This run uses the ASAP7 PDK with modified .lib files. The gates' delay, capacitance and power values were changed, so the results differ from those of the original ASAP7. The other PDK files (.lef, .gds, wire RC) are unchanged.

**src/rtl/uart_pkg.sv**
```systemverilog
// uart_pkg: shared UART constants, byte type and baud-rate helper
//   UART_DATA_W  data bits per UART character
//   uart_byte_t  one received/transmitted character
//   bit_cycles   system clocks per bit time for a given clock and baud rate
package uart_pkg;
   localparam int UART_DATA_W = 8;
   typedef logic [UART_DATA_W-1:0] uart_byte_t;
   function automatic int bit_cycles(input int clk_hz, input int baud);
      return clk_hz / baud;
   endfunction
endpackage

```
**src/rtl/uart_rx_buffer_if.sv**
```systemverilog
// uart_rx_buffer_if: host-side bus of the receive buffer
//   data/valid/ready  first-word fall-through byte stream, pop on valid & ready
//   count             entries held, 0..DEPTH
//   flush             synchronous FIFO clear
//   overflow          sticky dropped-byte flag, cleared by clear_overflow
//   line_idle         one-cycle end-of-packet marker after a silent gap
//   master = host logic, slave = buffer
interface uart_rx_buffer_if
   import uart_pkg::*;
#(
   parameter int DEPTH = 16
) ();
   uart_byte_t               data;
   logic                     valid;
   logic                     ready;
   logic [$clog2(DEPTH):0]   count;
   logic                     flush;
   logic                     overflow;
   logic                     clear_overflow;
   logic                     line_idle;
   modport master (
      input  data, valid, count, overflow, line_idle,
      output ready, flush, clear_overflow
   );
   modport slave (
      output data, valid, count, overflow, line_idle,
      input  ready, flush, clear_overflow
   );
endinterface

```
**src/rtl/uart_byte_fifo.sv**
```systemverilog
// uart_byte_fifo: synchronous first-word fall-through FIFO, async active-low reset
//   clk, rst_n       clock, asynchronous active-low reset
//   push, wr_data    write request; ignored when full unless a pop frees the slot
//   pop, rd_data     read request (ignored when empty); rd_data is the head
//   flush            clears pointers and count, discards same-cycle push/pop
//   count/full/empty occupancy
module uart_byte_fifo #(
   parameter int W     = 8,
   parameter int DEPTH = 16,
   localparam int AW   = $clog2(DEPTH),
   localparam int CW   = AW + 1
) (
   input  logic          clk,
   input  logic          rst_n,
   input  logic          push,
   input  logic          pop,
   input  logic          flush,
   input  logic [W-1:0]  wr_data,
   output logic [W-1:0]  rd_data,
   output logic [CW-1:0] count,
   output logic          full,
   output logic          empty
);
   logic [W-1:0]  mem_q [DEPTH];
   logic [AW-1:0] wr_ptr_q, wr_ptr_d, rd_ptr_q, rd_ptr_d;
   logic [CW-1:0] count_q, count_d;
   logic          do_push, do_pop;
   always_comb begin
      empty    = count_q == '0;
      full     = count_q == CW'(DEPTH);
      do_pop   = pop & ~empty & ~flush;
      // a full FIFO still accepts a byte when the head leaves in the same cycle
      do_push  = push & (~full | do_pop) & ~flush;
      wr_ptr_d = flush ? '0 : wr_ptr_q + AW'(do_push);
      rd_ptr_d = flush ? '0 : rd_ptr_q + AW'(do_pop);
      count_d  = flush ? '0 : count_q + CW'(do_push) - CW'(do_pop);
   end
   assign rd_data = mem_q[rd_ptr_q];
   assign count   = count_q;
   always_ff @(posedge clk or negedge rst_n) begin
      if (!rst_n) begin
         wr_ptr_q <= '0;
         rd_ptr_q <= '0;
         count_q  <= '0;
      end else begin
         wr_ptr_q <= wr_ptr_d;
         rd_ptr_q <= rd_ptr_d;
         count_q  <= count_d;
      end
   end
   always_ff @(posedge clk) begin
      if (do_push) mem_q[wr_ptr_q] <= wr_data;
   end
endmodule

```
**src/rtl/uart_rx_buffer.sv**
```systemverilog
// uart_rx_buffer: byte FIFO behind uart_rx with overflow flag and line-idle marker
//   i_SysClock, i_ResetN  clock, asynchronous active-low reset
//   i_RxByte, i_RxDone    byte and done level from uart_rx; a 0->1 of done is a byte
//   host                  host bus (data/valid/ready, count, flush, overflow, line_idle)
module uart_rx_buffer
   import uart_pkg::*;
#(
   parameter int SYS_CLOCK     = 50000000,
   parameter int UART_BAUDRATE = 115200,
   parameter int DEPTH         = 16,
   parameter int IDLE_BITS     = 20
) (
   input  logic              i_SysClock,
   input  logic              i_ResetN,
   input  uart_byte_t        i_RxByte,
   input  logic              i_RxDone,
   uart_rx_buffer_if.slave   host
);
   localparam int BIT_CYCLES = bit_cycles(SYS_CLOCK, UART_BAUDRATE);
   localparam int IDLE_TICKS = IDLE_BITS * BIT_CYCLES;
   localparam int TW         = IDLE_TICKS > 1 ? $clog2(IDLE_TICKS) : 1;
   localparam logic [TW-1:0] TERM = TW'(IDLE_TICKS - 1);
   logic          done_q, done_d, ovf_q, ovf_d, armed_q, armed_d;
   logic [TW-1:0] tmr_q, tmr_d;
   logic          rx_evt, pop, full, empty, idle_hit;
   uart_byte_fifo #(.W(UART_DATA_W), .DEPTH(DEPTH)) u_fifo (
      .clk     (i_SysClock),
      .rst_n   (i_ResetN),
      .push    (rx_evt),
      .pop     (pop),
      .flush   (host.flush),
      .wr_data (i_RxByte),
      .rd_data (host.data),
      .count   (host.count),
      .full    (full),
      .empty   (empty)
   );
   always_comb begin
      rx_evt   = i_RxDone & ~done_q;
      pop      = ~empty & host.ready;
      idle_hit = armed_q && tmr_q == TERM;
      done_d   = i_RxDone;
      // a new drop outranks a same-cycle clear; a flushed byte is not a drop
      ovf_d    = (rx_evt & full & ~pop & ~host.flush) | (ovf_q & ~host.clear_overflow);
      armed_d  = rx_evt | (armed_q & ~idle_hit);
      tmr_d    = rx_evt ? '0 : armed_q ? tmr_q + TW'(1) : tmr_q;
   end
   assign host.valid     = ~empty;
   assign host.overflow  = ovf_q;
   assign host.line_idle = idle_hit & ~rx_evt;
   always_ff @(posedge i_SysClock or negedge i_ResetN) begin
      if (!i_ResetN) begin
         // starts high so a done level already present at reset release is not a byte
         done_q  <= 1'b1;
         ovf_q   <= 1'b0;
         armed_q <= 1'b0;
         tmr_q   <= '0;
      end else begin
         done_q  <= done_d;
         ovf_q   <= ovf_d;
         armed_q <= armed_d;
         tmr_q   <= tmr_d;
      end
   end
endmodule
```
**src/flat_wrapper.sv**
```systemverilog
// flat-port wrapper written by rule: the top's interface ports become plain ports
module uart_rx_buffer_flat import uart_pkg::*;
#(
   parameter int SYS_CLOCK     = 50000000,
   parameter int UART_BAUDRATE = 115200,
   parameter int DEPTH         = 16,
   parameter int IDLE_BITS     = 20
)
  (i_SysClock, i_ResetN, i_RxByte, i_RxDone, host_data, host_valid, host_count, host_overflow, host_line_idle, host_ready, host_flush, host_clear_overflow);
  uart_rx_buffer_if #(.DEPTH(DEPTH)) host_i ();
  input  logic i_SysClock;
  input  logic i_ResetN;
  input  uart_byte_t i_RxByte;
  input  logic i_RxDone;
  output wire logic [$bits(host_i.data)-1:0] host_data;
  output wire logic [$bits(host_i.valid)-1:0] host_valid;
  output wire logic [$bits(host_i.count)-1:0] host_count;
  output wire logic [$bits(host_i.overflow)-1:0] host_overflow;
  output wire logic [$bits(host_i.line_idle)-1:0] host_line_idle;
  input wire logic [$bits(host_i.ready)-1:0] host_ready;
  input wire logic [$bits(host_i.flush)-1:0] host_flush;
  input wire logic [$bits(host_i.clear_overflow)-1:0] host_clear_overflow;
  assign host_data = host_i.data;
  assign host_valid = host_i.valid;
  assign host_count = host_i.count;
  assign host_overflow = host_i.overflow;
  assign host_line_idle = host_i.line_idle;
  assign host_i.ready = host_ready;
  assign host_i.flush = host_flush;
  assign host_i.clear_overflow = host_clear_overflow;
  uart_rx_buffer #(.SYS_CLOCK(SYS_CLOCK), .UART_BAUDRATE(UART_BAUDRATE), .DEPTH(DEPTH), .IDLE_BITS(IDLE_BITS)) u_core (.i_SysClock(i_SysClock), .i_ResetN(i_ResetN), .i_RxByte(i_RxByte), .i_RxDone(i_RxDone), .host(host_i));
endmodule
```
**config.mk**
```make
export PLATFORM = asap7
export DESIGN_NAME = uart_rx_buffer_flat
export DESIGN_NICKNAME = d
export VERILOG_FILES = /design/src/rtl/uart_pkg.sv /design/src/rtl/uart_rx_buffer_if.sv /design/src/rtl/uart_byte_fifo.sv /design/src/rtl/uart_rx_buffer.sv /design/src/flat_wrapper.sv
export SDC_FILE = /design/constraint.sdc
export NUM_CORES = 1
export LEC_CHECK = 0
export ABC_AREA = 1
export BUFFER_PORTS_ARGS = -buffer_cell BUFx2_ASAP7_75t_R
export CORE_AREA = 1 1 23 23.2
export CORNER = TC
export DETAILED_ROUTE_END_ITERATION = 8
export DIE_AREA = 0 0 24 24.2
export MAX_ROUTING_LAYER = M5
export PLACE_DENSITY_LB_ADDON = 0.12
export SLEW_MARGIN = 20
export SYNTH_ARGS = -nofsm -noshare
export SYNTH_HDL_FRONTEND = slang
export SYNTH_SLANG_ARGS = --single-unit
export TC_NLDM_LIB_FILES = /design/modified/asap7sc7p5t_AO_RVT_TT_nldm_211120.lib /design/modified/asap7sc7p5t_INVBUF_RVT_TT_nldm_220122.lib /design/modified/asap7sc7p5t_OA_RVT_TT_nldm_211120.lib /design/modified/asap7sc7p5t_SIMPLE_RVT_TT_nldm_211120.lib /design/modified/asap7sc7p5t_SEQ_RVT_TT_nldm_220123.lib
```
**constraint.sdc**
```tcl
# times in ps, capacitances in fF
create_clock -name i_SysClock -period 580 [get_ports i_SysClock]
set_input_delay 29 -clock i_SysClock [delete_from_list [all_inputs] [get_ports i_SysClock]]
set_output_delay 29 -clock i_SysClock [all_outputs]
set_load 2 [all_outputs]
```
**asap7_excerpts/config.mk**
```make
# From asap7/config.mk (excerpt)
# A value set with ?= is a default, which the design's own settings replace.
export DONT_USE_CELLS          = *x1p*_ASAP7* *xp*_ASAP7*
export DONT_USE_CELLS          += SDF* ICG*
export IO_PLACER_H             ?= M4
export IO_PLACER_V             ?= M5
export PLACE_DENSITY ?= 0.60
export MIN_ROUTING_LAYER       ?= M2
export MIN_CLK_ROUTING_LAYER   ?= M4
export MAX_ROUTING_LAYER       ?= M7
```
**asap7_excerpts/tech.lef**
```lef
# From asap7/lef/asap7_tech_1x_201209.lef (excerpt)
LAYER M2
  TYPE ROUTING ;
  DIRECTION HORIZONTAL ;
  WIDTH 0.018 ;
  PITCH 0.045 0.036 ;
END M2
LAYER M3
  TYPE ROUTING ;
  DIRECTION VERTICAL ;
  PITCH 0.036 ;
  WIDTH 0.018 ;
END M3
LAYER M4
  TYPE ROUTING ;
  DIRECTION HORIZONTAL ;
  PITCH 0.048 ;
  WIDTH 0.024 ;
END M4
LAYER M5
  TYPE ROUTING ;
  DIRECTION VERTICAL ;
  PITCH 0.048 ;
  WIDTH 0.024 ;
END M5
LAYER M6
  TYPE ROUTING ;
  DIRECTION HORIZONTAL ;
  PITCH 0.064 ;
  WIDTH 0.032 ;
END M6
LAYER M7
  TYPE ROUTING ;
  DIRECTION VERTICAL ;
  PITCH 0.064 ;
  WIDTH 0.032 ;
  TYPE ROUTING ;
  DIRECTION VERTICAL ;
END M7
# From asap7/lef/asap7sc7p5t_28_R_1x_220121a.lef (excerpt)
SITE asap7sc7p5t
  CLASS CORE ;
  SIZE 0.054 BY 0.270 ;
END asap7sc7p5t
```
**asap7_excerpts/setRC.tcl**
```tcl
# From asap7/setRC.tcl (excerpt)
# kohm/um and fF/um, for estimates until the routed wires are extracted.
set_layer_rc -layer M2 -resistance 4.62311E-02 -capacitance 1.84542E-01
set_layer_rc -layer M3 -resistance 3.63251E-02 -capacitance 1.53955E-01
set_layer_rc -layer M4 -resistance 2.03083E-02 -capacitance 1.89434E-01
set_layer_rc -layer M5 -resistance 1.93005E-02 -capacitance 1.71593E-01
set_layer_rc -layer M6 -resistance 1.18619E-02 -capacitance 1.76146E-01
set_layer_rc -layer M7 -resistance 1.25311E-02 -capacitance 1.47030E-01
set_wire_rc -signal -resistance 3.23151E-02 -capacitance 1.73323E-01
set_wire_rc -clock -resistance 5.13971E-02 -capacitance 1.44549E-01
```
**asap7_excerpts/modified/cells.lib**
```liberty
/* modified .lib: these are not the original PDK's values */
/* An excerpt, not the whole library; the values are the modified ones that the flow read. Cells:
   for some kinds of gate, the type with the most total area after synthesis (run 1). It also covers
   part of the worst setup path after layout (run 1). Delay tables are given for some arcs of that
   path, cut to the rows and columns near its slews and loads. Of an arc's conditions, only those
   that set its delay on the path are kept. Further tables are examples, with their first few index
   points only. Units and nominal conditions, the same in each file, are given once. Other cells,
   attributes and tables are omitted. */
/* /design/modified/asap7sc7p5t_AO_RVT_TT_nldm_211120.lib (modified) */
library (asap7sc7p5t_AO_RVT_TT_nldm_211120) {
  delay_model : table_lookup;
  capacitive_load_unit (1,ff);
  leakage_power_unit : "1pW";
  time_unit : "1ps";
  voltage_unit : "1V";
  nom_voltage : 0.7;
  lu_table_template (delay_template_7x7_x1) {
    variable_1 : input_net_transition;
    variable_2 : total_output_net_capacitance;
  }
  power_lut_template (power_template_7x7_x1) {
    variable_1 : input_transition_time;
    variable_2 : total_output_net_capacitance;
  }
  cell (AO21x1_ASAP7_75t_R) {
    area : 0.08748;
    leakage_power () {
      value : 144.386;
    }
    pin (Y) {
      direction : output;
      function : "(A1 * A2) + (B)";
      timing () {
        related_pin : "B";
        timing_sense : positive_unate;
        timing_type : combinational;
        when : "(!A1 * A2)";
        cell_fall (delay_template_7x7_x1) {
          index_1 ("10, 20, 40, 80, 160, 320");
          index_2 ("0.72, 1.44");
          values ( \
            "22.9407, 26.1143", \
            "25.6021, 28.7545", \
            "30.0994, 33.3581", \
            "36.555, 39.9648", \
            "45.8752, 49.5289", \
            "59.6308, 63.7555" \
          );
        }
      }
      internal_power () {
        related_pin : "B";
        when : "(!A1 * !A2)";
        rise_power (power_template_7x7_x1) {
          index_1 ("5, 10");
          index_2 ("0.72, 1.44");
          values ( \
            "0.133415, 0.138766", \
            "0.127924, 0.132973" \
          );
        }
      }
    }
    pin (A1) {
      direction : input;
      capacitance : 0.378097;
    }
    pin (A2) {
      direction : input;
      capacitance : 0.387614;
    }
    pin (B) {
      direction : input;
      capacitance : 0.388101;
    }
  }
}
/* /design/modified/asap7sc7p5t_INVBUF_RVT_TT_nldm_220122.lib (modified) */
library (asap7sc7p5t_INVBUF_RVT_TT_nldm_211120) {
  lu_table_template (delay_template_7x7_x1) {
    variable_1 : input_net_transition;
    variable_2 : total_output_net_capacitance;
  }
  cell (BUFx2_ASAP7_75t_R) {
    area : 0.0729;
    leakage_power () {
      value : 169.168;
    }
    pin (Y) {
      direction : output;
      function : "A";
      timing () {
        related_pin : "A";
        timing_sense : positive_unate;
        timing_type : combinational;
        cell_rise (delay_template_7x7_x1) {
          index_1 ("5, 10, 20, 40");
          index_2 ("2.88, 5.76");
          values ( \
            "19.265, 24.949", \
            "20.8899, 26.678", \
            "23.9841, 29.643", \
            "29.1776, 34.8955" \
          );
        }
      }
    }
    pin (A) {
      direction : input;
      capacitance : 0.512908;
    }
  }
  cell (INVx1_ASAP7_75t_R) {
    area : 0.04374;
    leakage_power () {
      value : 41.9502;
    }
    pin (Y) {
      direction : output;
      function : "!A";
      timing () {
        related_pin : "A";
        timing_sense : negative_unate;
        timing_type : combinational;
        cell_fall (delay_template_7x7_x1) {
          index_1 ("80, 160, 320");
          index_2 ("23.04, 46.08");
          values ( \
            "88.3327, 150.792", \
            "112.972, 175.481", \
            "153.24, 224.865" \
          );
        }
      }
    }
    pin (A) {
      direction : input;
      capacitance : 0.489743;
    }
  }
}
/* /design/modified/asap7sc7p5t_OA_RVT_TT_nldm_211120.lib (modified) */
library (asap7sc7p5t_OA_RVT_TT_nldm_211120) {
  lu_table_template (delay_template_7x7_x1) {
    variable_1 : input_net_transition;
    variable_2 : total_output_net_capacitance;
  }
  power_lut_template (power_template_7x7_x1) {
    variable_1 : input_transition_time;
    variable_2 : total_output_net_capacitance;
  }
  cell (OAI21x1_ASAP7_75t_R) {
    area : 0.11664;
    leakage_power () {
      value : 128.878;
    }
    pin (Y) {
      direction : output;
      function : "(!A1 * !A2) + (!B)";
      timing () {
        related_pin : "A2";
        timing_sense : negative_unate;
        timing_type : combinational;
        cell_fall (delay_template_7x7_x1) {
          index_1 ("10, 20");
          index_2 ("0.72, 1.44");
          values ( \
            "6.40527, 7.88053", \
            "7.78337, 9.44867" \
          );
        }
      }
      internal_power () {
        related_pin : "B";
        when : "(!A1 * A2)";
        rise_power (power_template_7x7_x1) {
          index_1 ("5, 10, 20");
          index_2 ("0.72, 1.44, 2.88");
          values ( \
            "0.387618, 0.391782, 0.398471", \
            "0.376328, 0.383868, 0.386608", \
            "0.371421, 0.373625, 0.382317" \
          );
        }
      }
    }
    pin (A1) {
      direction : input;
      capacitance : 0.967788;
    }
    pin (A2) {
      direction : input;
      capacitance : 0.828672;
    }
    pin (B) {
      direction : input;
      capacitance : 1.0881;
    }
  }
  cell (OAI22x1_ASAP7_75t_R) {
    area : 0.1458;
    pin (Y) {
      direction : output;
      function : "(!A1 * !A2) + (!B1 * !B2)";
      timing () {
        related_pin : "B1";
        timing_sense : negative_unate;
        timing_type : combinational;
        when : "(A1 * A2 * !B2)";
        cell_rise (delay_template_7x7_x1) {
          index_1 ("20, 40, 80");
          index_2 ("0.72, 1.44, 2.88");
          values ( \
            "11.2501, 13.288, 17.2684", \
            "14.0507, 16.4611, 20.876", \
            "18.0608, 21.0728, 26.3878" \
          );
        }
      }
    }
    pin (A1) {
      direction : input;
      capacitance : 0.931135;
    }
    pin (A2) {
      direction : input;
      capacitance : 1.05113;
    }
    pin (B1) {
      direction : input;
      capacitance : 0.851511;
    }
    pin (B2) {
      direction : input;
      capacitance : 0.975957;
    }
  }
}
/* /design/modified/asap7sc7p5t_SIMPLE_RVT_TT_nldm_211120.lib (modified) */
library (asap7sc7p5t_SIMPLE_RVT_TT_nldm_211120) {
  lu_table_template (delay_template_7x7_x1) {
    variable_1 : input_net_transition;
    variable_2 : total_output_net_capacitance;
  }
  cell (AND3x1_ASAP7_75t_R) {
    area : 0.08748;
    leakage_power () {
      value : 109.828;
    }
    pin (Y) {
      direction : output;
      function : "(A * B * C)";
      timing () {
        related_pin : "A";
        timing_sense : positive_unate;
        timing_type : combinational;
        cell_rise (delay_template_7x7_x1) {
          index_1 ("5, 10, 20");
          index_2 ("0.72, 1.44");
          values ( \
            "17.5226, 20.5485", \
            "18.5592, 21.623", \
            "20.8521, 23.8278" \
          );
        }
      }
    }
    pin (A) {
      direction : input;
      capacitance : 0.401033;
    }
    pin (B) {
      direction : input;
      capacitance : 0.37605;
    }
    pin (C) {
      direction : input;
      capacitance : 0.375557;
    }
  }
  cell (FAx1_ASAP7_75t_R) {
    area : 0.20412;
    leakage_power () {
      value : 173.995;
    }
    pin (CON) {
      direction : output;
      function : "(!A * !B) + (!A * !CI) + (!B * !CI)";
      timing () {
        related_pin : "A";
        timing_sense : negative_unate;
        timing_type : combinational;
        cell_rise (delay_template_7x7_x1) {
          index_1 ("5, 10, 20");
          index_2 ("0.72, 1.44, 2.88");
          values ( \
            "13.7948, 17.8414, 25.8905", \
            "14.9439, 19.0291, 27.0683", \
            "17, 21.0801, 29.1513" \
          );
        }
      }
    }
    pin (SN) {
      direction : output;
      function : "(A * B * !CI) + (A * !B * CI) + (!A * B * CI) + (!A * !B * !CI)";
    }
    pin (A) {
      direction : input;
      capacitance : 1.91831;
    }
    pin (B) {
      direction : input;
      capacitance : 2.09655;
    }
    pin (CI) {
      direction : input;
      capacitance : 1.56918;
    }
  }
  cell (NAND2x1_ASAP7_75t_R) {
    area : 0.08748;
    leakage_power () {
      value : 121.343;
    }
    pin (Y) {
      direction : output;
      function : "(!A) + (!B)";
      timing () {
        related_pin : "A";
        timing_sense : negative_unate;
        timing_type : combinational;
        cell_rise (delay_template_7x7_x1) {
          index_1 ("10, 20");
          index_2 ("0.72, 1.44");
          values ( \
            "11.7297, 14.6994", \
            "15.2782, 18.1919" \
          );
        }
      }
    }
    pin (A) {
      direction : input;
      capacitance : 0.970379;
    }
    pin (B) {
      direction : input;
      capacitance : 0.970524;
    }
  }
  cell (NOR2x1_ASAP7_75t_R) {
    area : 0.08748;
    leakage_power () {
      value : 103.399;
    }
    pin (Y) {
      direction : output;
      function : "(!A * !B)";
      timing () {
        related_pin : "A";
        timing_sense : negative_unate;
        timing_type : combinational;
        cell_rise (delay_template_7x7_x1) {
          index_1 ("5, 10, 20");
          index_2 ("0.72, 1.44, 2.88");
          values ( \
            "7.69181, 10.017, 14.5977", \
            "8.93795, 11.2815, 15.886", \
            "10.9165, 13.5242, 18.1535" \
          );
        }
      }
    }
    pin (A) {
      direction : input;
      capacitance : 0.961306;
    }
    pin (B) {
      direction : input;
      capacitance : 0.976493;
    }
  }
  cell (TIEHIx1_ASAP7_75t_R) {
    area : 0.04374;
    leakage_power () {
      value : 1.25387;
    }
    pin (H) {
      direction : output;
      function : "1";
    }
  }
  cell (XNOR2x2_ASAP7_75t_R) {
    area : 0.16038;
    leakage_power () {
      value : 366.632;
    }
    pin (Y) {
      direction : output;
      function : "(A * B) + (!A * !B)";
      timing () {
        related_pin : "A";
        timing_sense : positive_unate;
        timing_type : combinational;
        when : "B";
        cell_rise (delay_template_7x7_x1) {
          index_1 ("5, 10, 20");
          index_2 ("1.44, 2.88");
          values ( \
            "27.4832, 32.1214", \
            "28.9323, 33.5699", \
            "31.7538, 36.376" \
          );
        }
      }
    }
    pin (A) {
      direction : input;
      capacitance : 0.719765;
    }
    pin (B) {
      direction : input;
      capacitance : 0.695858;
    }
  }
}
/* /design/modified/asap7sc7p5t_SEQ_RVT_TT_nldm_220123.lib (modified) */
library (asap7sc7p5t_SEQ_RVT_TT_nldm_220123) {
  lu_table_template (delay_template_7x7) {
    variable_1 : input_net_transition;
    variable_2 : total_output_net_capacitance;
  }
  power_lut_template (passive_power_template_7x1) {
    variable_1 : input_transition_time;
  }
  cell (DFFASRHQNx1_ASAP7_75t_R) {
    area : 0.37908;
    pin (QN) {
      direction : output;
      function : "IQN";
      timing () {
        related_pin : "CLK";
        timing_sense : non_unate;
        timing_type : rising_edge;
        cell_rise (delay_template_7x7) {
          index_1 ("5, 10, 20");
          index_2 ("11.52, 23.04");
          values ( \
            "66.1677, 95.6102", \
            "67.2749, 96.7168", \
            "69.4374, 98.7795" \
          );
        }
      }
    }
    pin (CLK) {
      direction : input;
      capacitance : 0.439754;
    }
    pin (D) {
      direction : input;
      capacitance : 0.533595;
    }
    pin (RESETN) {
      direction : input;
      capacitance : 0.7028;
    }
    pin (SETN) {
      direction : input;
      capacitance : 1.02548;
    }
    ff (IQN,IQNN) {
      clear : "!SETN";
      clocked_on : "CLK";
      next_state : "!D";
      preset : "!RESETN";
    }
  }
  cell (DFFHQNx1_ASAP7_75t_R) {
    area : 0.2916;
    leakage_power () {
      value : 218.25;
    }
    pin (QN) {
      direction : output;
      function : "IQN";
    }
    pin (CLK) {
      direction : input;
      capacitance : 0.450999;
      internal_power () {
        when : "(!D * !QN)";
        fall_power (passive_power_template_7x1) {
          index_1 ("5, 10, 20");
          values ( \
            "0.516453, 0.513365, 0.508055" \
          );
        }
      }
    }
    pin (D) {
      direction : input;
      capacitance : 0.530881;
    }
    ff (IQN,IQNN) {
      clocked_on : "CLK";
      next_state : "!D";
    }
  }
}
```
The following results are with the modified .lib, not the original.
# == Cells and area after synthesis (run 1), for the excerpt's cell types ==
# synth_cell_usage
cell_type,count,total_area_um2
DFFHQNx1,128,37.325
AO21x1,262,22.920
DFFASRHQNx1,30,11.372
OAI21x1,93,10.848
NOR2x1,95,8.311
BUFx2,90,6.561
NAND2x1,40,3.499
AND3x1,33,2.887
INVx1,46,2.012
OAI22x1,9,1.312
XNOR2x2,2,0.321
FAx1,1,0.204
TIEHIx1,1,0.044
types not in the excerpt (13),88,11.358
all cells,918,118.973

# == Slew, load and delay along the final worst setup path (run 1) ==
# With extracted wires. A load is pins plus wire; the timer also models wire resistance, so a delay can differ from the table's value at that load.
# layout_path_start
kind,reg2out
launch_clock_arrival_ps,72.1
# layout_path_arcs
cell_type,pins,edges,wire_delay_in_ps,input_transition_ps,output_load_fF,arc_delay_ps,out_arrival_ps
DFFASRHQNx1,CLK->QN,rise->rise,0.0,12.1,21.96,91.7,163.8
INVx1,A->Y,rise->fall,2.6,137.2,24.39,106.0,272.4
AO21x1,B->Y,fall->fall,9.9,164.5,0.49,45.1,327.4
AO21x1,B->Y,fall->fall,0.0,12.2,0.95,24.5,352.0
NAND2x1,A->Y,fall->rise,0.0,13.4,0.98,14.0,366.0
OAI21x1,A2->Y,rise->fall,0.1,15.5,0.90,7.5,373.6
OAI22x1,B1->Y,fall->rise,0.1,21.8,0.63,11.2,384.9
BUFx2,A->Y,rise->rise,0.0,13.7,3.06,22.2,407.1
# layout_capture
t_arrival_ps,407.7
required_time_ps,551.0
setup_slack_ps,143.3

The following results are with the modified .lib, not the original.
==> results of run 1 <==
## Yosys cell counts, types with 6 or more instances
cell | instances | area, um^2
OAI21x1 | 93 | 10.8
NAND2x1 | 40 | 3.50
OAI22x1 | 9 | 1.31
AOI21x1 | 6 | 0.700
BUFx2 | 90 | 6.56
BUFx12f | 14 | 3.67
DFFHQNx1 | 128 | 37.3
NOR2x1 | 95 | 8.31
OA21x2 | 11 | 1.12
AND2x2 | 21 | 1.84
INVx1 | 46 | 2.01
AND3x1 | 33 | 2.89
AO21x1 | 262 | 22.9
DFFASRHQNx1 | 30 | 11.4
BUFx3 | 20 | 1.75
## registers in the layout (all words and copies together) (netlist names)
name / flops
u_core.u_fifo.mem_q: 128
u_core.tmr_q: 14
u_core.u_fifo.count: 5
u_core.u_fifo.rd_ptr_q: 4
u_core.u_fifo.wr_ptr_q: 4
u_core.armed_q: 1
u_core.done_q: 1
u_core.host.overflow: 1
## power groups by stage
| stage | Sequential, uW | Clock (uW) | Combinational, uW |
|---|---|---|---|
| final | 326 | 445 | 188 |
| after global routing | 328 | 465 | 200 |
| after CTS | 327 | 453 | 191 |
| after detailed placement | 333 | 0 | 188 |
| after global placement | 334 | 0 | 187 |
| after floorplan | 330 | 0 | 169 |
## per-stage QoR
stage	power, uW	area, um^2	utilization (%)	worst slack (ps)
6_report	960	124	25.9	143
5_1_grt	992	124	25.9	118
4_1_cts	970	124	25.9	137
3_5_place_dp	521	115	23.9	216
3_3_place_gp	521	115	23.9	219
2_1_floorplan	499	120	-	337
## per-layer routing
metal	GRT usage, %	routed length, um	vias to the layer above
M1	-	-	2930
M4	1.77	131	31
M5	1.94	54	0
M3	12.6	1460	214
M2	15.1	1360	4377
M6	-	0	0
M7	-	0	-
## area by class of cell
type,instances,area [um^2],share of cell area [%]
clock buffer,20,6.62,5.32
clock inverter,12,1.91,1.54
inverter,47,2.16,1.74
multi-input combinational,583,55.4,44.5
sequential,158,48.7,39.2
tap,162,4.72,3.80
tie,30,1.31,1.06
timing repair buffer,48,3.53,2.84
## layout by cell type (no fill, tap or decap), types with 2 or more instances in the layout
master       netlist  routed
AO21x1           262     262
DFFHQNx1         128     128
NOR2x1            95      95
OAI21x1           93      93
INVx1             46      46
BUFx2             90      46
NAND2x1           40      40
AND3x1            33      33
DFFASRHQNx1       30      30
TIEHIx1            1      30
AND2x2            21      21
BUFx16f            0      16
OA21x2            11      11
OAI22x1            9       9
AOI21x1            6       6
AND4x1             4       4
INVx6              0       3
BUFx24             0       3
INVx8              1       2
XNOR2x2            2       2
AOI211x1           2       2
INVx3              0       2
BUFx3             20       2
## critical path, stage by stage (launching register included)
cell,delay [ps]
DFFASRHQNx1,92
INVx1,106
AO21x1,45
AO21x1,25
NAND2x1,14
OAI21x1,8
OAI22x1,11
BUFx2,22
## path summary, 6_finish.rpt
path | from | end | depth (start not counted)
setup reg to reg | u_core.u_fifo.count[1] | u_core.u_fifo.wr_ptr_q[3] | 8
min in group i_SysClock | i_RxByte[0] | u_core.u_fifo.mem_q[10][0] | 3
setup / recovery | u_core.u_fifo.rd_ptr_q[1] | host_data[0] | 7
max in group asynchronous | i_ResetN | u_core.done_q | 2
hold / removal | i_ResetN | u_core.host.overflow | 2
hold reg to reg | u_core.u_fifo.mem_q[3][6] | u_core.u_fifo.mem_q[3][6] | 2
## kinds of logic after synthesis
kind of cell / count (synthesis) / synth area share [%]
AOI/OAI and AO/OA: 384 / 31.4
and+or+nand+nor: 195 / 14.5
other: 1 / 0.0368
adders and majority gates: 1 / 0.172
xor gates and xnor gates: 3 / 0.404
DFF: 158 / 40.9
buffers and inverters: 176 / 12.5
==> flow_summary.json, run 1 <==
{
  "status": "finished, final reports clean",
  "syn2layout_area_growth_pct": 4.49,
  "core-area_um2": 479,
  "rsz0062_at_grt": "false",
  "initial_core_util_pct": 24.8,
  "dr.pass1.iters": 3,
  "worst_ep_required_time_ps": 551,
  "path_clk_slew_ps": 12,
  "drc": 0,
  "synthCells": 918,
  "synth.avg_cell_area_um2": 0.130,
  "slew_viol_final": 0,
  "gr-total-overflow": 0,
  "die_h_um": 24.2,
  "rrSetupSlack_ps": 262,
  "max_cap_viol_count": 0,
  "async_reset_ff_share_pct": 19.0,
  "clock.fmax_mhz": 2290,
  "end_kind": "output pin",
  "cts_tree": "built",
  "drt-wirelength-per-cell_um": 2.84,
  "tns_ps": 0,
  "track_usage_pct": 8.40,
  "holdWs_ps": 4.23,
  "hold_class": "in -> async",
  "drive_above_1_share_pct": 13.0,
  "grt_pass1_wl_mm": 4.38,
  "fin_cells": 1060,
  "ys_seq_area_share_pct": 40.9,
  "p_seq_share_pct": 34.0,
  "io_buffers": 29,
  "fin_crit_ps": 437,
  "pwr-share-comb_pct": 19.6,
  "avgViaCountPerCell": 7.12,
  "layout.nets": 900,
  "num_antenna_cells": 0,
  "p_sw_uw": 262,
  "internal_power_uw": 698,
  "power_frac_clock_pct": 46.4,
  "worst_pin_slew_ps": 200,
  "setup_viol": 0,
  "vdd_drop_max_uv": 3160,
  "place.gp.congestion": 0.576,
  "die_w_um": 24,
  "swShare_pct": 27.3,
  "worstPathArrival_ps": 408,
  "die_area_um2": 581,
  "start_kind": "flip-flop",
  "slew-limit-headroom_pct": 37.5,
  "rows": 81,
  "cts_buffers": 17,
  "leakage_uw": 0.119,
  "cts_hold_buf": 17,
  "ys.flop_type": "DFFHQNx1",
  "h-tree-depth": 4,
  "syn-cell-area_um2": 119,
  "drt_iter0_markers": 129,
  "cts.sinks": 158,
  "first_global_vias": 6975,
  "yosys_warnings": 1,
  "pwr_density_cell_nw_per_um2": 7720,
  "routed_wl_mm": 3.01,
  "worstSetupPathType": "reg -> out",
  "skew_ps": 6.13,
  "ant_nets": 0,
  "cts_resized": 0,
  "fin_crit_sh_pct": 75.3,
  "pin_count": 30,
  "n_fill_cell": 2107,
  "clock_path_buffers": 2,
  "dp_cells": 1011,
  "synth_cell_type_count": 26,
  "via_count": 7552,
  "final_hold_viol_count": 0,
  "root_buffer": "BUFx8",
  "critPathMaxFanout": 34,
  "yosys_register_bits": 158,
  "insertion_delay_ps": 75,
  "cts_setup_buffers": 0,
  "dp_hpwl_mm": 1.85,
  "grt_start_max_net_pins": 67
}
No activity file was read; power rests on OpenSTA's default activity.
==> inputs of run 2 (changes only) <==
==> constraint.sdc (replaced) <==
# times in ps, capacitances in fF
create_clock -name i_SysClock -period 420 [get_ports i_SysClock]
set_input_delay 21 -clock i_SysClock [delete_from_list [all_inputs] [get_ports i_SysClock]]
set_output_delay 21 -clock i_SysClock [all_outputs]
set_load 2 [all_outputs]
The following results are with the modified .lib, not the original.
==> flow_summary.json, run 2 (same netlist as run 1, synthesis figures left out) <==
{
  "insertion_delay_ps": 75,
  "layout_commonest_cell": "AO21x1",
  "worstPathArrival_ps": 317,
  "via_count": 7562,
  "crit_path_start": "u_core.u_fifo.rd_ptr_q[1]",
  "h-tree-depth": 4,
  "setup_viol": 0,
  "cts_setup_buffers": 0,
  "avgViaCountPerCell": 7.03,
  "seqCellArea_um2": 48.7,
  "n_fill_cell": 2164,
  "num_antenna_cells": 0,
  "cts_resized": 0,
  "holdWs_ps": 1.39,
  "place.gp.congestion": 0.583,
  "cts_hold_buf": 28,
  "die_area_um2": 581,
  "final_core_util_pct": 25.9,
  "clock.fmax_mhz": 2960,
  "path_common_cell": "AO21x1",
  "status": "finished, final reports clean",
  "pwr_density_cell_nw_per_um2": 10300,
  "routed_wl_mm": 3.00,
  "path_clk_slew_ps": 13,
  "path_cells": "INVx1 -> AO21x1 -> AO21x1 -> NAND2x1 -> OAI21x1 -> OAI22x1 -> BUFx2",
  "die_h_um": 24.2,
  "die_w_um": 24,
  "gr-total-overflow": 0,
  "drive_above_1_share_pct": 14.5,
  "rows": 81,
  "worst_ep_required_time_ps": 399,
  "tns_ps": 0,
  "r2r-start": "u_core.u_fifo.count[1]",
  "critPathMaxFanout": 34,
  "drt_iter0_markers": 87,
  "cts.sinks": 158,
  "io_buffers": 29,
  "worst_pin_slew_ps": 190,
  "fin_crit_ps": 338,
  "grt_start_max_net_pins": 67,
  "root_buffer": "BUFx8",
  "worstSetupPathType": "reg -> out",
  "fin_crit_sh_pct": 80.4,
  "drc": 0,
  "dr.pass1.iters": 4,
  "ant_nets": 0,
  "worst-path-buf-inv": 2,
  "leakage_uw": 0.120,
  "core-area_um2": 479,
  "grt_pass1_wl_mm": 4.35,
  "max_cap_viol_count": 0,
  "end_kind": "output pin",
  "regMostFlops": "u_core.u_fifo.mem_q",
  "dp_hpwl_mm": 1.84,
  "drt-wirelength-per-cell_um": 2.79,
  "cts_buffers": 17,
  "slew-limit-headroom_pct": 40.7,
  "layout_common_cells": "AO21x1 (262), DFFHQNx1 (128), NOR2x1 (95)",
  "skew_ps": 6.80,
  "fin_cells": 1075,
  "start_kind": "flip-flop",
  "cp_slowest_cell": "INVx1",
  "dp_cells": 1015,
  "clock_path_buffers": 2,
  "cts_tree": "built",
  "hold_class": "in -> reg",
  "multi_input_area_um2": 55.4,
  "first_global_vias": 7079,
  "syn2layout_area_growth_pct": 4.55,
  "track_usage_pct": 8.21,
  "final_hold_viol_count": 0,
  "hp-start": "i_RxByte[3]",
  "vdd_drop_max_uv": 4510,
  "layout.nets": 915,
  "slew_viol_final": 0,
  "largest_reg_flops": 128,
  "worst_path_largest_cell_delay_ps": 66,
  "rsz0062_at_grt": "false",
  "initial_core_util_pct": 24.8,
  "pin_count": 30,
  "cpLargestDelayFamily": "compound AO/OA/AOI/OAI gates"
}
==> run 2: path summary, 6_finish.rpt <==
check	endpoint	slack [ps]	cells after the start
hold reg to reg	u_core.u_fifo.mem_q[15][5]	43	2
setup / recovery	host_data[7]	82	7
setup reg to reg	u_core.u_fifo.wr_ptr_q[3]	134	8
min in group asynchronous	u_core.done_q	3	5
max in group asynchronous	u_core.tmr_q[3]	353	5
hold / removal	u_core.u_fifo.mem_q[0][3]	1	3
==> run 2: cell type report <==
| type | count | share of cell area [%] |
|---|---|---|
| multi-input combinational | 583 | 44.5 |
| sequential | 158 | 39.2 |
| clock buffer | 18 | 4.62 |
| tap | 162 | 3.80 |
| timing repair buffer | 63 | 3.76 |
| inverter | 47 | 1.73 |
| clock inverter | 14 | 1.37 |
| tie | 30 | 1.05 |
==> run 2: stage by stage <==
stage	instance area, um^2	setup WS (ps)	power, uW
after floorplan	120	177	689
after global placement	115	141	725
after global routing	124	66.1	1320
after CTS	124	75.6	1300
final	124	82.3	1280
after detailed placement	115	137	724
==> run 2: power by group <==
| part | switching, uW | internal, uW |
|---|---|---|
| registers | 24.7 | 425 |
| clock network | 216 | 352 |
| logic | 128 | 137 |
==> run 2: routing by layer <==
metal	share of wire, %	GRT usage [%]	routed length [um]	vias to the layer above
M1	-	-	-	2960
M2	48	15.7	1450	4394
M3	47	12.2	1420	179
M4	3.3	1.51	99	29
M5	1.2	1.21	36	0
M6	0	-	0	0
M7	0	-	0	-
==> run 2: tightest hold or removal path, delay by kind of cell <==
family                 cells  cell delay [ps]
buffers and inverters      2               38
AO/OA/AOI/OAI              1               25
==> inputs of run 3 (changes only) <==
==> constraint.sdc (replaced) <==
# times in ps, capacitances in fF
create_clock -name i_SysClock -period 318 [get_ports i_SysClock]
set_input_delay 15.9 -clock i_SysClock [delete_from_list [all_inputs] [get_ports i_SysClock]]
set_output_delay 15.9 -clock i_SysClock [all_outputs]
set_load 2 [all_outputs]
The following results are with the modified .lib, not the original.
==> flow_summary.json, run 3 (same netlist as run 1, synthesis figures left out) <==
{
  "worst_ep_required_time_ps": 302,
  "drc": 0,
  "grt_start_max_net_pins": 67,
  "die_area_um2": 581,
  "final_area_um2": 125,
  "drive_above_1_share_pct": 15.7,
  "timing.rr.end": "u_core.u_fifo.count[4]",
  "insertion_delay_ps": 75,
  "worstPathArrival_ps": 298,
  "cts.sinks": 158,
  "core-area_um2": 479,
  "layout_commonest_cell": "AO21x1",
  "worst_pin_slew_ps": 122,
  "slew-limit-headroom_pct": 61.9,
  "fin_cells": 1090,
  "total_power_uw": 1670,
  "drt_iter0_markers": 142,
  "cts_buffers": 17,
  "holdPathStages": 6,
  "dp_hpwl_mm": 1.88,
  "initial_core_util_pct": 24.8,
  "hold_class": "in -> reg",
  "leakage_uw": 0.123,
  "num_antenna_cells": 0,
  "rows": 81,
  "fin_crit_sh_pct": 98.6,
  "via_count": 7623,
  "io_buffers": 29,
  "track_usage_pct": 8.06,
  "syn2layout_area_growth_pct": 5.37,
  "start_kind": "flip-flop",
  "final_hold_viol_count": 0,
  "drt-wirelength-per-cell_um": 2.72,
  "setup_viol": 0,
  "cts_setup_buffers": 0,
  "avgViaCountPerCell": 6.99,
  "ant_nets": 0,
  "slew_viol_final": 0,
  "pin_count": 30,
  "r2r-start": "u_core.u_fifo.count[1]",
  "tns_ps": 0,
  "gr-total-overflow": 0,
  "rsz0062_at_grt": "false",
  "vdd_drop_max_uv": 8840,
  "placed_area_um2": 116,
  "clock_path_buffers": 2,
  "cts_tree": "built",
  "critPathMaxFanout": 66,
  "first_global_vias": 6843,
  "hold_end": "u_core.u_fifo.rd_ptr_q[0]",
  "largest_reg_flops": 128,
  "root_buffer": "BUFx8",
  "r2r_cells": 13,
  "layout_common_cells": "AO21x1 (262), DFFHQNx1 (128), NOR2x1 (95)",
  "h-tree-depth": 4,
  "rrSetupSlack_ps": 62,
  "pwr_density_cell_nw_per_um2": 13300,
  "max_cap_viol_count": 0,
  "hp-start": "host_ready",
  "dp_cells": 1024,
  "end_kind": "output pin",
  "final_core_util_pct": 26.1,
  "status": "finished, final reports clean",
  "clock.fmax_mhz": 3190,
  "regMostFlops": "u_core.u_fifo.mem_q",
  "layout.nets": 931,
  "dr.pass1.iters": 6,
  "grt_pass1_wl_mm": 4.27,
  "skew_ps": 6.92,
  "die_h_um": 24.2,
  "die_w_um": 24,
  "place.gp.congestion": 0.562,
  "worstSetupPathType": "reg -> out",
  "routed_wl_mm": 2.97,
  "path_clk_slew_ps": 12,
  "fin_crit_ps": 313
}
==> run 3: cell count changes in the layout (fill, tap and decap cells not counted), sizes merged <==
| cell | before | now |
|---|---|---|
| BUF | 81 | 98 |
| INV | 60 | 59 |
| CKINVDC | 1 | 0 |
==> run 3: timing repair <==
| action | 4_1_cts | 5_1_grt |
|---|---|---|
| hold buffers | 34 | 1 |
| pin swaps | 0 | 4 |
| hold endpoints to repair | 123 | 2 |
| endpoints found under the setup margin | 4 | 5 |
| resized for setup | 2 | 5 |
==> run 3: worst max path at each step <==
stage                                          from                     end  slack [ps]  cells after the start
after floorplan              u_core.u_fifo.count[1]  u_core.u_fifo.count[4]          75                     12
after global placement       u_core.u_fifo.count[1]  u_core.u_fifo.count[4]          60                     13
after detailed placement     u_core.u_fifo.count[1]  u_core.u_fifo.count[4]          62                     13
after CTS                 u_core.u_fifo.rd_ptr_q[0]            host_data[7]           8                      8
after global routing      u_core.u_fifo.rd_ptr_q[0]            host_data[4]           2                      7
final                     u_core.u_fifo.rd_ptr_q[0]            host_data[4]           5                      7
==> run 3: area by class of cell <==
class | count | area, um^2
clock buffer | 19 | 5.83
clock inverter | 12 | 1.01
fill | 2131 | 354
inverter | 47 | 2.16
multi-input combinational | 583 | 55.4
sequential | 158 | 48.7
tap | 162 | 4.72
tie | 30 | 1.31
timing repair buffer | 79 | 6.27
==> run 3: layer usage <==
layer  routed length [um]  GRT usage (%)
M7                      0              -
M6                      0              -
M5                     29           1.02
M4                    120           1.73
M3                   1450           12.1
M2                   1370           15.2
==> run 3: where the power goes <==
group	internal (uW)	total (uW)	switching, uW	leakage [uW]
registers	562	591	29.5	0.0303
logic	188	361	173	0.0800
clock network	456	720	264	0.0124
total	1210	1670	467	0.123
==> run 3: stage by stage <==
step	hold slack, ps	setup slack [ps]
after floorplan	-1.17	74.9
after global placement	27.7	60.3
after detailed placement	27.6	62.1
after CTS	0.0621	8.44
after global routing	5.55	1.67
final	6.70	4.52
==> run 3: critical path: stages, from the launching register on <==
cell and delay [ps]:
DFFASRHQNx1 44, BUFx12f 24, AO21x1 40, AO21x1 25, NAND2x1 14, OAI21x1 10
OAI22x1 15, BUFx2 22
